**src/rtl/menu_ctrl.sv**
```systemverilog
// menu_ctrl: debounced pushbutton menu/app screen selector
module menu_ctrl #(
  parameter int NUM_APPS  = 5,
  parameter int DB_CYCLES = 20000
) (
  input  logic       clk,
  input  logic       rst,
  input  logic       btnU,
  input  logic       btnD,
  input  logic       btnC,
  input  logic       btnL,
  output logic [2:0] state,
  output logic [2:0] menu_flag,
  output logic       state_change
);
  localparam int CW = $clog2(DB_CYCLES + 1);
  localparam logic [2:0] LAST = 3'(NUM_APPS);
  localparam logic [CW-1:0] DB_MAX = CW'(DB_CYCLES - 1);
  logic [3:0] raw, s1, s2, db, db_q;
  logic [2:0] state_n, flag_n;
  logic pu, pd, pc, pl;
  assign raw = {btnL, btnC, btnD, btnU};
  always_ff @(posedge clk or posedge rst)
    if (rst) begin
      s1   <= '0;
      s2   <= '0;
      db_q <= '0;
    end else begin
      s1   <= raw;
      s2   <= s1;
      db_q <= db;
    end
  // level flips on the DB_CYCLES-th consecutive cycle of disagreement
  for (genvar i = 0; i < 4; i++) begin : g_db
    logic [CW-1:0] cnt;
    logic lvl;
    always_ff @(posedge clk or posedge rst)
      if (rst) begin
        cnt <= '0;
        lvl <= 1'b0;
      end else if (s2[i] == lvl) cnt <= '0;
      else if (cnt == DB_MAX) begin
        cnt <= '0;
        lvl <= ~lvl;
      end else cnt <= cnt + 1'b1;
    assign db[i] = lvl;
  end
  always_ff @(posedge clk or posedge rst)
    if (rst) begin
      state        <= 3'd0;
      menu_flag    <= 3'd1;
      state_change <= 1'b0;
    end else begin
      state        <= state_n;
      menu_flag    <= flag_n;
      state_change <= state_n != state;
    end
  always_comb begin
    state_n = state;
    flag_n  = menu_flag;
    if (state == 3'd0) begin
      if (pc) state_n = menu_flag;
      else if (pu & ~pd) flag_n = (menu_flag == 3'd1) ? LAST : menu_flag - 3'd1;
      else if (pd & ~pu) flag_n = (menu_flag == LAST) ? 3'd1 : menu_flag + 3'd1;
    end else if (pc | pl) state_n = 3'd0;
  end
  always_comb {pl, pc, pd, pu} = db & ~db_q;
endmodule

```
**config.mk**
```make
export PLATFORM = asap7
export DESIGN_NAME = menu_ctrl
export DESIGN_NICKNAME = d
export VERILOG_FILES = /design/src/rtl/menu_ctrl.sv
export SDC_FILE = /design/constraint.sdc
export NUM_CORES = 1
export LEC_CHECK = 0
export ABC_AREA = 1
export BUFFER_PORTS_ARGS = -buffer_cell BUFx4_ASAP7_75t_R
export CELL_PAD_IN_SITES_DETAIL_PLACEMENT = 1
export CELL_PAD_IN_SITES_GLOBAL_PLACEMENT = 1
export CORE_MARGIN = 0.5
export CORE_UTILIZATION = 30
export CORNER = WC
export CTS_CLUSTER_SIZE = 24
export DETAILED_ROUTE_END_ITERATION = 6
export GPL_ROUTABILITY_DRIVEN = 0
export PLACE_DENSITY = 0.53
export SYNTH_ARGS = -nofsm -noshare
export SYNTH_HDL_FRONTEND = slang
export SYNTH_SLANG_ARGS = --single-unit
```
**constraint.sdc**
```tcl
# times in ps, capacitances in fF
create_clock -name clk -period 860 [get_ports clk]
set_input_delay 129 -clock clk [delete_from_list [all_inputs] [get_ports clk]]
set_output_delay 129 -clock clk [all_outputs]
set_load 1 [all_outputs]
```
**Word level (Yosys, flattened, before mapping)**

Index checks and enable logic that the tools add are counted.
W data, S select, Z words.

- Bits in registers: 83
- Logic and storage cells: 69

- $add $sub $neg: 6
- Equality and inequality tests: 11
- Muxes and demuxes: 15
- Bitwise logic cells: 16
- Reduce and logical (&&, ||, !) cells: 7

Operator list:

| kind | count |
|---|---|
| $mux W15 | 8 |
| $add A15 B1 Y15 const B | 4 |
| $eq A15 B15 Y1 const B | 4 |
| $mux W3 | 7 |
| $not A1 Y1 | 11 |
| $reduce_and A2 Y1 | 4 |
| $and A4 B4 Y4 | 1 |
| $eq A1 B1 Y1 | 4 |
| $not A4 Y4 | 1 |
| $add A3 B1 Y3 const B | 1 |
| $eq A3 B1 Y1 const B | 1 |
| $eq A3 B3 Y1 const B | 1 |
| $logic_not A3 Y1 | 1 |
| $ne A3 B3 Y1 | 1 |
| $reduce_and A3 Y1 | 1 |
| $sub A3 B1 Y3 const B | 1 |
| $and A1 B1 Y1 | 2 |
| $reduce_bool A2 Y1 | 1 |
| $or A1 B1 Y1 | 1 |

**Logic depth before layout (Yosys ltp)**

Gate-level depths: netlist of run 1.

- Depth in word-level cells: 6
- Gate-level depth with buffers: 7

**Worst setup path after synthesis of run 1**

OpenSTA, ideal clock, no wires.

- Kind: register to register
- Start: reg g_db[0].cnt[2]
- End: reg g_db[0].cnt[10]
- Setup time: 37.5 ps
- Arrival: 309.6 ps
- Data required time: 822.5 ps
- Path slack: 512.9 ps
- Stages on the path, launching flop included: 6
- Clock period less this slack: 347.1 ps
- Cell sequence: DFFASRHQNx1 > NOR2x1 > AND3x4 > NAND2x1 > XNOR2x2 > NOR2x2

- Word-level cells in the longest chain between the ends: 3

RTL lines:

| item | RTL line | source |
|---|---|---|
| start: declaration | 35 | `logic [CW-1:0] cnt;` |
| start signal: assignment | 45 | `end else cnt <= cnt + 1'b1;` |
| $add A15 B1 Y15 or $eq A15 B15 Y1 (tied branches) | 45, 42 |  |
| $mux W15 * | 42 | `else if (cnt == DB_MAX) begin` |
| $mux W15 * | 41 | `end else if (s2[i] == lvl) cnt <= '0;` |

Mark *: on every way between the ends. The rest lies on a longest branch, timed or not.
A chain may end at the register's enable or synchronous reset.

**Worst setup path after layout of run 1**

- Start: reg menu_flag[0]
- End: out menu_flag[0]

RTL lines:

| item | RTL line | source |
|---|---|---|
| start: declaration | 13 | `output logic [2:0] menu_flag,` |
| start signal: assignment | 55 | `menu_flag <= flag_n;` |

No word-level cell between the ends.

==> run metrics, run 1 <==
Tightest Hold Check Type=in2reg; first-pass GRT wire length=between 1500 and 2000 um; Via Count=4,167; P&R area growth vs syn=14.2%; synth unique cells=29; Final Cycle Share=0.539; post-synth top area share=0.458; Skew-Pair Late Insertion Delay=95 ps; post-synthesis sequential area ratio=0.458; Total GRT Usage=0.0565; die width=16.1 um; drt initial violations=85; predominant post-synthesis flop cell=DFFASRHQNx1; Max-slew headroom=0.244; unrepaired setup endpoints after global routing=no; max cap viols=0; Die ar.=~260 um^2; cell taking the most area after synthesis=DFFASRHQNx1; worst vdd ir=0.000691 V; M2 Use GR=0.140; Via density=between 5 and 6; crit path DAT=334 ps; M3 Use GR=0.108; crit-path max FO=5; FMAX=approximately 2200 MHz; WL M3=between 500 and 600 um; CP Class=reg2out; wire per inst=~1.6 um; ys async rst share=1.00; clock skew=approximately 7.5 ps; startpoint types=register; worst-case clock buffer depth=2; post-layout min period=between 400 and 500 ps; grt M4 use=0.0123; Clock Pin Slew Worst Setup and Hold Paths=roughly 42 ps; Required @ worst endpoint=731 ps; share of cells above drive strength 1=0.186; syn avg cell area=around 0.14 um^2; Port Buffers=12; Core ar.=between 200 and 250 um^2; min-delay src=btnL; reg2reg start=g_db[3].cnt[0]$_DFF_PP0_; wire length on M2=525 um; crit-path max cell delay=~130 ps; post-CTS sizing=0; Final Slew Violations=0; Syn. warnings=1; Hold Fails Final Rpt=0; Gate Count Post-Synth=between 400 and 500; DR DRC count=0; drt total wl=~1100 um; P_leak=approximately 740 nW; First-pass DRT Iterations=3; final-stage net count=586; critical path, cell by cell=INVx1 -> BUFx4; Layout Utilization=0.350; CTS hold repair buffers=0; Cell Area, Synth=slightly below 70 um^2; status=completed; grt peak-use layer=M2; GRT overflow=0; critical path's slowest cell=DFFASRHQNx1; Routed Antenna Nets=0; clock root cell=BUFx4; clk sink count=between 80 and 90; top post-synthesis cells by area=DFFASRHQNx1 (46%), NOR2x1 (7.1%), NAND2x1 (6.9%); CTS tree=built; row count=55; cts bufs inserted=9; Initial Utilization=0.307; Worst Setup End Kind=output port; Die Y=approximately 16 um; Diodes inserted=0; worst slew pin tran=242 ps; IO Pins=13; worst setup path startpoint=menu_flag[0]$_DFFE_PP1P_; WL M4=~30 um; setup TNS=0 ps; largest net degree at the start of global routing=68; vias in the first global route=roughly 4,100; setup violators final=0; Post-CTS Setup Inserts=0; PwrDens=between 1500 and 2000 nW/um^2; post-synthesis sequential element count=83; Detailed Place HPWL=roughly 850 um; htree depth=3
[layer usage]
layer / vias up / part of all wire
M1: 1634 / -
M2: 2456 / 0.46
M3: 59 / 0.49
M4: 18 / 0.026
M5: 0 / 0.020
M6: 0 / 0
M7: - / 0
[per-stage QoR]
stage | total power [mW] | std cells | hold WS, ps | setup WS, ps | cell area (um^2)
detailed placement | 0.0666 | 679 | 68.6 | 489 | 76.5
finish | 0.125 | 695 | 39.6 | 397 | 78.4
global placement | 0.0665 | 679 | 69.0 | 489 | 76.5
CTS | 0.127 | 695 | 34.2 | 387 | 78.4
floorplan | 0.0648 | 560 | 67.2 | 224 | 72.2
global route | 0.130 | 695 | 29.1 | 377 | 78.4
[critical path, delay by kind of cell (launching register included)]
family	cells	cell delay, ps
flip-flops	1	130
buffers and inverters	2	110
[cell type report]
type                            count  area (um^2)
Fill cell                        1279          145
Multi-Input combinational cell    314         33.3
Sequential cell                    83         31.5
Tie cell                           83         3.63
Inverter                           76         3.54
Tap cell                          110         3.21
Clock buffer                       12         1.53
Timing Repair Buffer               13         1.30
Clock inverter                      4        0.350
[state kept, by name, indices dropped and copies added (netlist names)]
| register | flops |
|---|---|
| db_q | 4 |
| g_db.cnt | 60 |
| state | 3 |
| state_change | 1 |
| s2 | 4 |
| menu_flag | 3 |
| s1 | 4 |
| g_db.lvl | 4 |
[report_power, final]
part | leakage (nW) | switching, mW | total (mW) | internal (mW)
Combinational | 552 | 0.00685 | 0.00987 | 0.00247
Sequential | 158 | 0.00150 | 0.0550 | 0.0533
Clock | 33.2 | 0.0320 | 0.0601 | 0.0281
Total | 743 | 0.0404 | 0.125 | 0.0838
[cell families (layout without fill, tap and decap cells)]
kind of cell    after synthesis  after routing  share of synthesized area
other cells                   1             83                   0.000637
buf+inv                      80            105                     0.0552
flops                        83             83                      0.458
compound gates               63             63                     0.0994
xor+xnor                     13             13                     0.0304
simple gates                238            238                      0.356
[cells in the mapped netlist (all sizes together), types with 9 or more instances]
library cell   n
NAND3         20
NOR2          66
OAI21         17
NAND2         61
INV           76
AO21          14
OA21          10
AND2          26
AND3          41
AOI21         19
OR3            9
DFFASRHQN     83
[worst paths after layout]
kind | endpoint | slack, ps | depth (start not counted)
min in group asynchronous | g_db[2].cnt[13]$_DFF_PP0_ | 94 | 2
min reg2reg | s2[2]$_DFF_PP0_ | 67 | 1
max | menu_flag[0] | 397 | 2
min | s1[3]$_DFF_PP0_ | 40 | 1
max in group asynchronous | db_q[2]$_DFF_PP0_ | 595 | 3
max reg2reg | g_db[3].cnt[9]$_DFF_PP0_ | 487 | 6
[placed cells by master, fill, tap and decap left out, types with 9 or more instances in the layout]
cell | netlist | final
AOI21x1 | 19 | 19
NAND3x1 | 18 | 18
INVx1 | 68 | 67
AO21x1 | 14 | 14
DFFASRHQNx1 | 83 | 83
OAI21x1 | 17 | 17
BUFx4 | 0 | 21
TIEHIx1 | 1 | 83
AND3x1 | 39 | 39
AND2x2 | 25 | 25
OA21x2 | 10 | 10
NAND2x1 | 54 | 54
NOR2x1 | 56 | 56
NOR2x2 | 10 | 10
OR3x1 | 9 | 9
No activity file was read; power rests on OpenSTA's default activity.
==> run 2, diff against run 1 <==
Clock period 860 ps to 434 ps, I/O delays scaled along.
==> run 2 against run 1 <==
Against the previous run:
- utilization grew 0.24 points
- clock skew shrank 0.27 ps
- global-route usage grew 0.23 points
- worst hold slack worse by 28 ps
- routed wire length increased by 3.9%
- setup slack got worse by 360 ps
- register-to-register slack got worse by 420 ps
- total power grew 93%
- critical path type unchanged
- critical endpoint is now menu_flag[2]
- highest routed layer unchanged
==> run metrics, run 2 (synthesis results as in run 1) <==
Design Power=0.241 mW; FF/Latch Area=~31 um^2; clk sink count=83; Routed Antenna Nets=0; wire length on M2=between 500 and 600 um; share of cells above drive strength 1=0.197; vias in the first global route=~4,300; worst vdd ir=roughly 0.0010 V; Layout Utilization=0.353; WL M4=about 34 um; P&R area growth vs syn=15.0%; Die ar.=260 um^2; worst setup path startpoint=menu_flag[2]$_DFFE_PP0P_; Port Buffers=12; post-layout min period=between 300 and 400 ps; max cap viols=0; clock skew=a little over 7 ps; GRT overflow=0; status=completed; Via Count=roughly 4,200; clock root cell=BUFx4; commonest cells after routing, fill and taps aside=DFFASRHQNx1 (83), TIEHIx1 (83), INVx1 (67), NOR2x1 (56), NAND2x1 (54); WL M3=586 um; cts bufs inserted=9; Skew-Pair Late Insertion Delay=between 90 and 100 ps; crit-path max FO=4; crit path DAT=roughly 330 ps; Tightest Hold Check Type=in2async; CP Class=reg2out; fill count=~1,300; Non-Filler Instances=around 700; Final Slew Violations=0; Detailed Place HPWL=875 um; DR DRC count=0; Initial Utilization=0.307; Final Cycle Share=0.907; setup TNS=0 ps; worst slew pin tran=171 ps; Core ar.=between 200 and 250 um^2; reg2reg start=g_db[0].cnt[7]$_DFF_PP0_; post-CTS sizing=0; Via density=roughly 5.9; final-stage net count=595; drt initial violations=between 70 and 80; worst-case clock buffer depth=2; drt total wl=around 1200 um; CTS tree=built; P_leak=~750 nW; FMAX=between 2000 and 3000 MHz; wire per inst=around 1.7 um; row count=55; Die Y=between 15 and 20 um; max reg flops=60; FF-to-FF path depth=6; first-pass GRT wire length=1990 um; startpoint types=register; First-pass DRT Iterations=4; Hold Fails Final Rpt=0; htree depth=3; Required @ worst endpoint=about 370 ps; Post-CTS Setup Inserts=0; R2R Setup Slk=a little under 70 ps; Total GRT Usage=0.0589; Multi-input gate area=33.3 um^2; Setup crit end=menu_flag[2]; die width=roughly 16 um; largest net degree at the start of global routing=47; CTS hold repair buffers=7; IO Pins=13; minimum hold slack=around 12 ps; setup violators final=0; Placed Instances=680; Diodes inserted=0; reg2reg end=g_db[0].cnt[10]$_DFF_PP0_; Worst Setup End Kind=output port; Clock Pin Slew Worst Setup and Hold Paths=a little over 40 ps; unrepaired setup endpoints after global routing=no; Max-slew headroom=0.466; Top reg by flops=g_db.cnt; PwrDens=approximately 3100 nW/um^2
## run 2: report_power, final
| part | switching (mW) | leakage (nW) | total (mW) | internal, mW |
|---|---|---|---|---|
| clock network | 0.0600 | 28.1 | 0.112 | 0.0517 |
| logic | 0.0138 | 563 | 0.0203 | 0.00594 |
| registers | 0.00292 | 158 | 0.109 | 0.106 |
| total | 0.0767 | 749 | 0.241 | 0.163 |
## run 2: critical path, cell delays in order, from the launching register on
cell	delay, ps
DFFASRHQNx1	126
INVx1	52
BUFx4	54
## run 2: worst min path at each step
| stage | to | cells after the start | slack, ps |
|---|---|---|---|
| finish | g_db[2].cnt[11]$_DFF_PP0_ | 2 | 12 |
| global route | g_db[2].cnt[11]$_DFF_PP0_ | 2 | 10 |
| CTS | s1[2]$_DFF_PP0_ | 2 | 0.2 |
| detailed placement | s2[1]$_DFF_PP0_ | 1 | 69 |
| global placement | s2[1]$_DFF_PP0_ | 1 | 69 |
| floorplan | s1[0]$_DFF_PP0_ | 0 | 46 |
## run 2: final cells by class
cell class / count / share of cell area
repair buffers: 22 / 0.0259
flip-flops and latches: 83 / 0.399
well taps: 110 / 0.0407
clock buffers: 14 / 0.0201
inverters: 76 / 0.0449
multi-input cells: 314 / 0.423
clock inverters: 1 / 0.00111
tie cells: 83 / 0.0460
## run 2: layer usage
layer,part of all wire,vias up,GRT usage
M7,0,-,0
M6,0,0,0
M5,0.020,0,0.0191
M4,0.029,19,0.0113
M3,0.50,65,0.117
M2,0.45,2432,0.141
M1,-,1651,-
## run 2: stage by stage
stage,cell area (um^2),setup WS [ps]
final,78.9,40.5
after global routing,78.9,19.5
after CTS,78.8,33.6
after detailed placement,76.6,68.0
after global placement,76.6,70.8
after floorplan,72.2,86.9
==> run 3, diff against run 2 <==
Settings changed: CAP_MARGIN set to 25, RECOVER_POWER set to 100.
==> run 3 against run 2 <==
Against the previous run:
- cell count unchanged
- die area unchanged
- clock power barely moved
- clock-buffer cell count is the same
- routed wire length increased by 0.17%
- worst hold slack worse by 0.33 ps
- clock skew hardly changed
- sequential cell count unchanged
- setup slack worse by 3.2 ps
- critical path depth rose by 4
- sequential share of layout area rose by 0.44 points
- register-to-register slack worse by 30 ps
- critical path type is now reg2reg
- highest routed layer unchanged
==> run metrics, run 3 (synthesis results as in run 1) <==
reg2reg start=g_db[2].cnt[0]$_DFF_PP0_; crit-path max FO=6; first-pass GRT wire length=about 2000 um; Final Slew Violations=0; die width=16.1 um; Skew-Pair Late Insertion Delay=94 ps; largest net degree at the start of global routing=47; worst setup path startpoint=g_db[2].cnt[0]$_DFF_PP0_; final-stage net count=approximately 600; clock skew=7.19 ps; Detailed Place HPWL=about 880 um; unrepaired setup endpoints after global routing=no; CP Class=reg2reg; final worst setup slack=37.4 ps; Via density=around 6; post-route cell area=approximately 78 um^2; post-layout min period=between 300 and 400 ps; worst-case clock buffer depth=2; Net Sw Power=approximately 0.076 mW; Diodes inserted=0; switching part of the total=0.317; wire per inst=roughly 1.7 um; Final Cycle Share=0.914; Initial Utilization=0.307; Core ar.=about 220 um^2; Hold Fails Final Rpt=0; max cap viols=0; worst slew pin tran=around 170 ps; FMAX=about 2500 MHz; PwrDens=between 3000 and 4000 nW/um^2; Placed Area=around 77 um^2; clock root cell=BUFx4; setup violators final=0; Layout Utilization=0.349; Clk pwr share=0.465; Tightest Hold Check Type=in2async; drt total wl=between 1000 and 1500 um; vias in the first global route=between 4,000 and 5,000; P&R area growth vs syn=13.7%; Top reg by flops=g_db.cnt; GRT overflow=0; Total GRT Usage=0.0589; Post-CTS Setup Inserts=0; clk sink count=83; DR DRC count=0; max reg flops=60; startpoint types=register; cts bufs inserted=9; drt initial violations=74; Die ar.=between 200 and 300 um^2; commonest cells after routing, fill and taps aside=DFFASRHQNx1 (83), TIEHIx1 (83), INVx1 (72), NOR2x1 (60), NAND2x1 (57); Pint=0.163 mW; Via Count=4,182; Max-slew headroom=0.468; status=completed; setup TNS=0 ps; Die Y=roughly 16 um; Flop pwr share=0.453; Combinational Power Share=0.083; P_leak=around 730 nW; row count=55; worst vdd ir=roughly 0.0010 V; Place WS=~70 ps; IO Pins=13; minimum hold slack=roughly 12 ps; share of cells above drive strength 1=0.174; Routed Antenna Nets=0; CTS tree=built; Clock Pin Slew Worst Setup and Hold Paths=about 37 ps; Worst Setup End Kind=register; htree depth=3; crit path DAT=459 ps; Port Buffers=12; Required @ worst endpoint=496 ps; First-pass DRT Iterations=4
==> run 3: critical path, stage by stage (launching register included) <==
cell,delay [ps]
DFFASRHQNx1,117
NOR2x2,35
NAND2x1,47
NOR2x1,54
NAND2x2,50
NOR2x1,35
NOR3x1,26
==> run 3: worst paths after layout <==
kind | endpoint | slack (ps) | depth (start not counted)
worst max-delay path | g_db[2].cnt[10]$_DFF_PP0_ | 37 | 6
worst min-delay path | g_db[2].cnt[11]$_DFF_PP0_ | 12 | 2
worst max register to register | g_db[2].cnt[10]$_DFF_PP0_ | 37 | 6
worst min register to register | s2[2]$_DFF_PP0_ | 66 | 1
max in group asynchronous | g_db[3].cnt[2]$_DFF_PP0_ | 256 | 3
min in group clk | s1[0]$_DFF_PP0_ | 29 | 3
==> run 3: per-stage QoR <==
| step | power, mW | instances |
|---|---|---|
| after global routing | 0.251 | 703 |
| final | 0.240 | 703 |
| after detailed placement | 0.132 | 680 |
| after global placement | 0.131 | 680 |
| after CTS | 0.244 | 702 |
| after floorplan | 0.128 | 560 |
==> run 3: area by class of cell <==
type / count / area, um^2
timing repair buffer: 22 / 1.95
clock inverter: 1 / 0.0875
tap: 110 / 3.21
sequential: 83 / 31.5
fill: 1298 / 146
tie: 83 / 3.63
inverter: 76 / 3.47
multi-input combinational: 314 / 32.6
clock buffer: 14 / 1.59
==> run 3: power groups by stage <==
stage / clock [mW] / sequential, mW / combinational (mW)
floorplan: 0 / 0.112 / 0.0159
global placement: 0 / 0.112 / 0.0194
detailed placement: 0 / 0.112 / 0.0195
CTS: 0.115 / 0.109 / 0.0203
global route: 0.121 / 0.109 / 0.0215
finish: 0.111 / 0.109 / 0.0198
==> run 3: repair_timing <==
item,in CTS,in global routing
gates resized for setup,0,0
hold endpoints to repair,4,1
hold buffers,7,1
==> run 3: per-layer routing <==
layer  wire length, um  track usage  up-vias
M1                   -            -     1651
M3                 585        0.117       70
M5                  24       0.0191        0
M4                  35       0.0113       21
M7                   0            0        -
M2                 535        0.141     2440
M6                   0            0        0
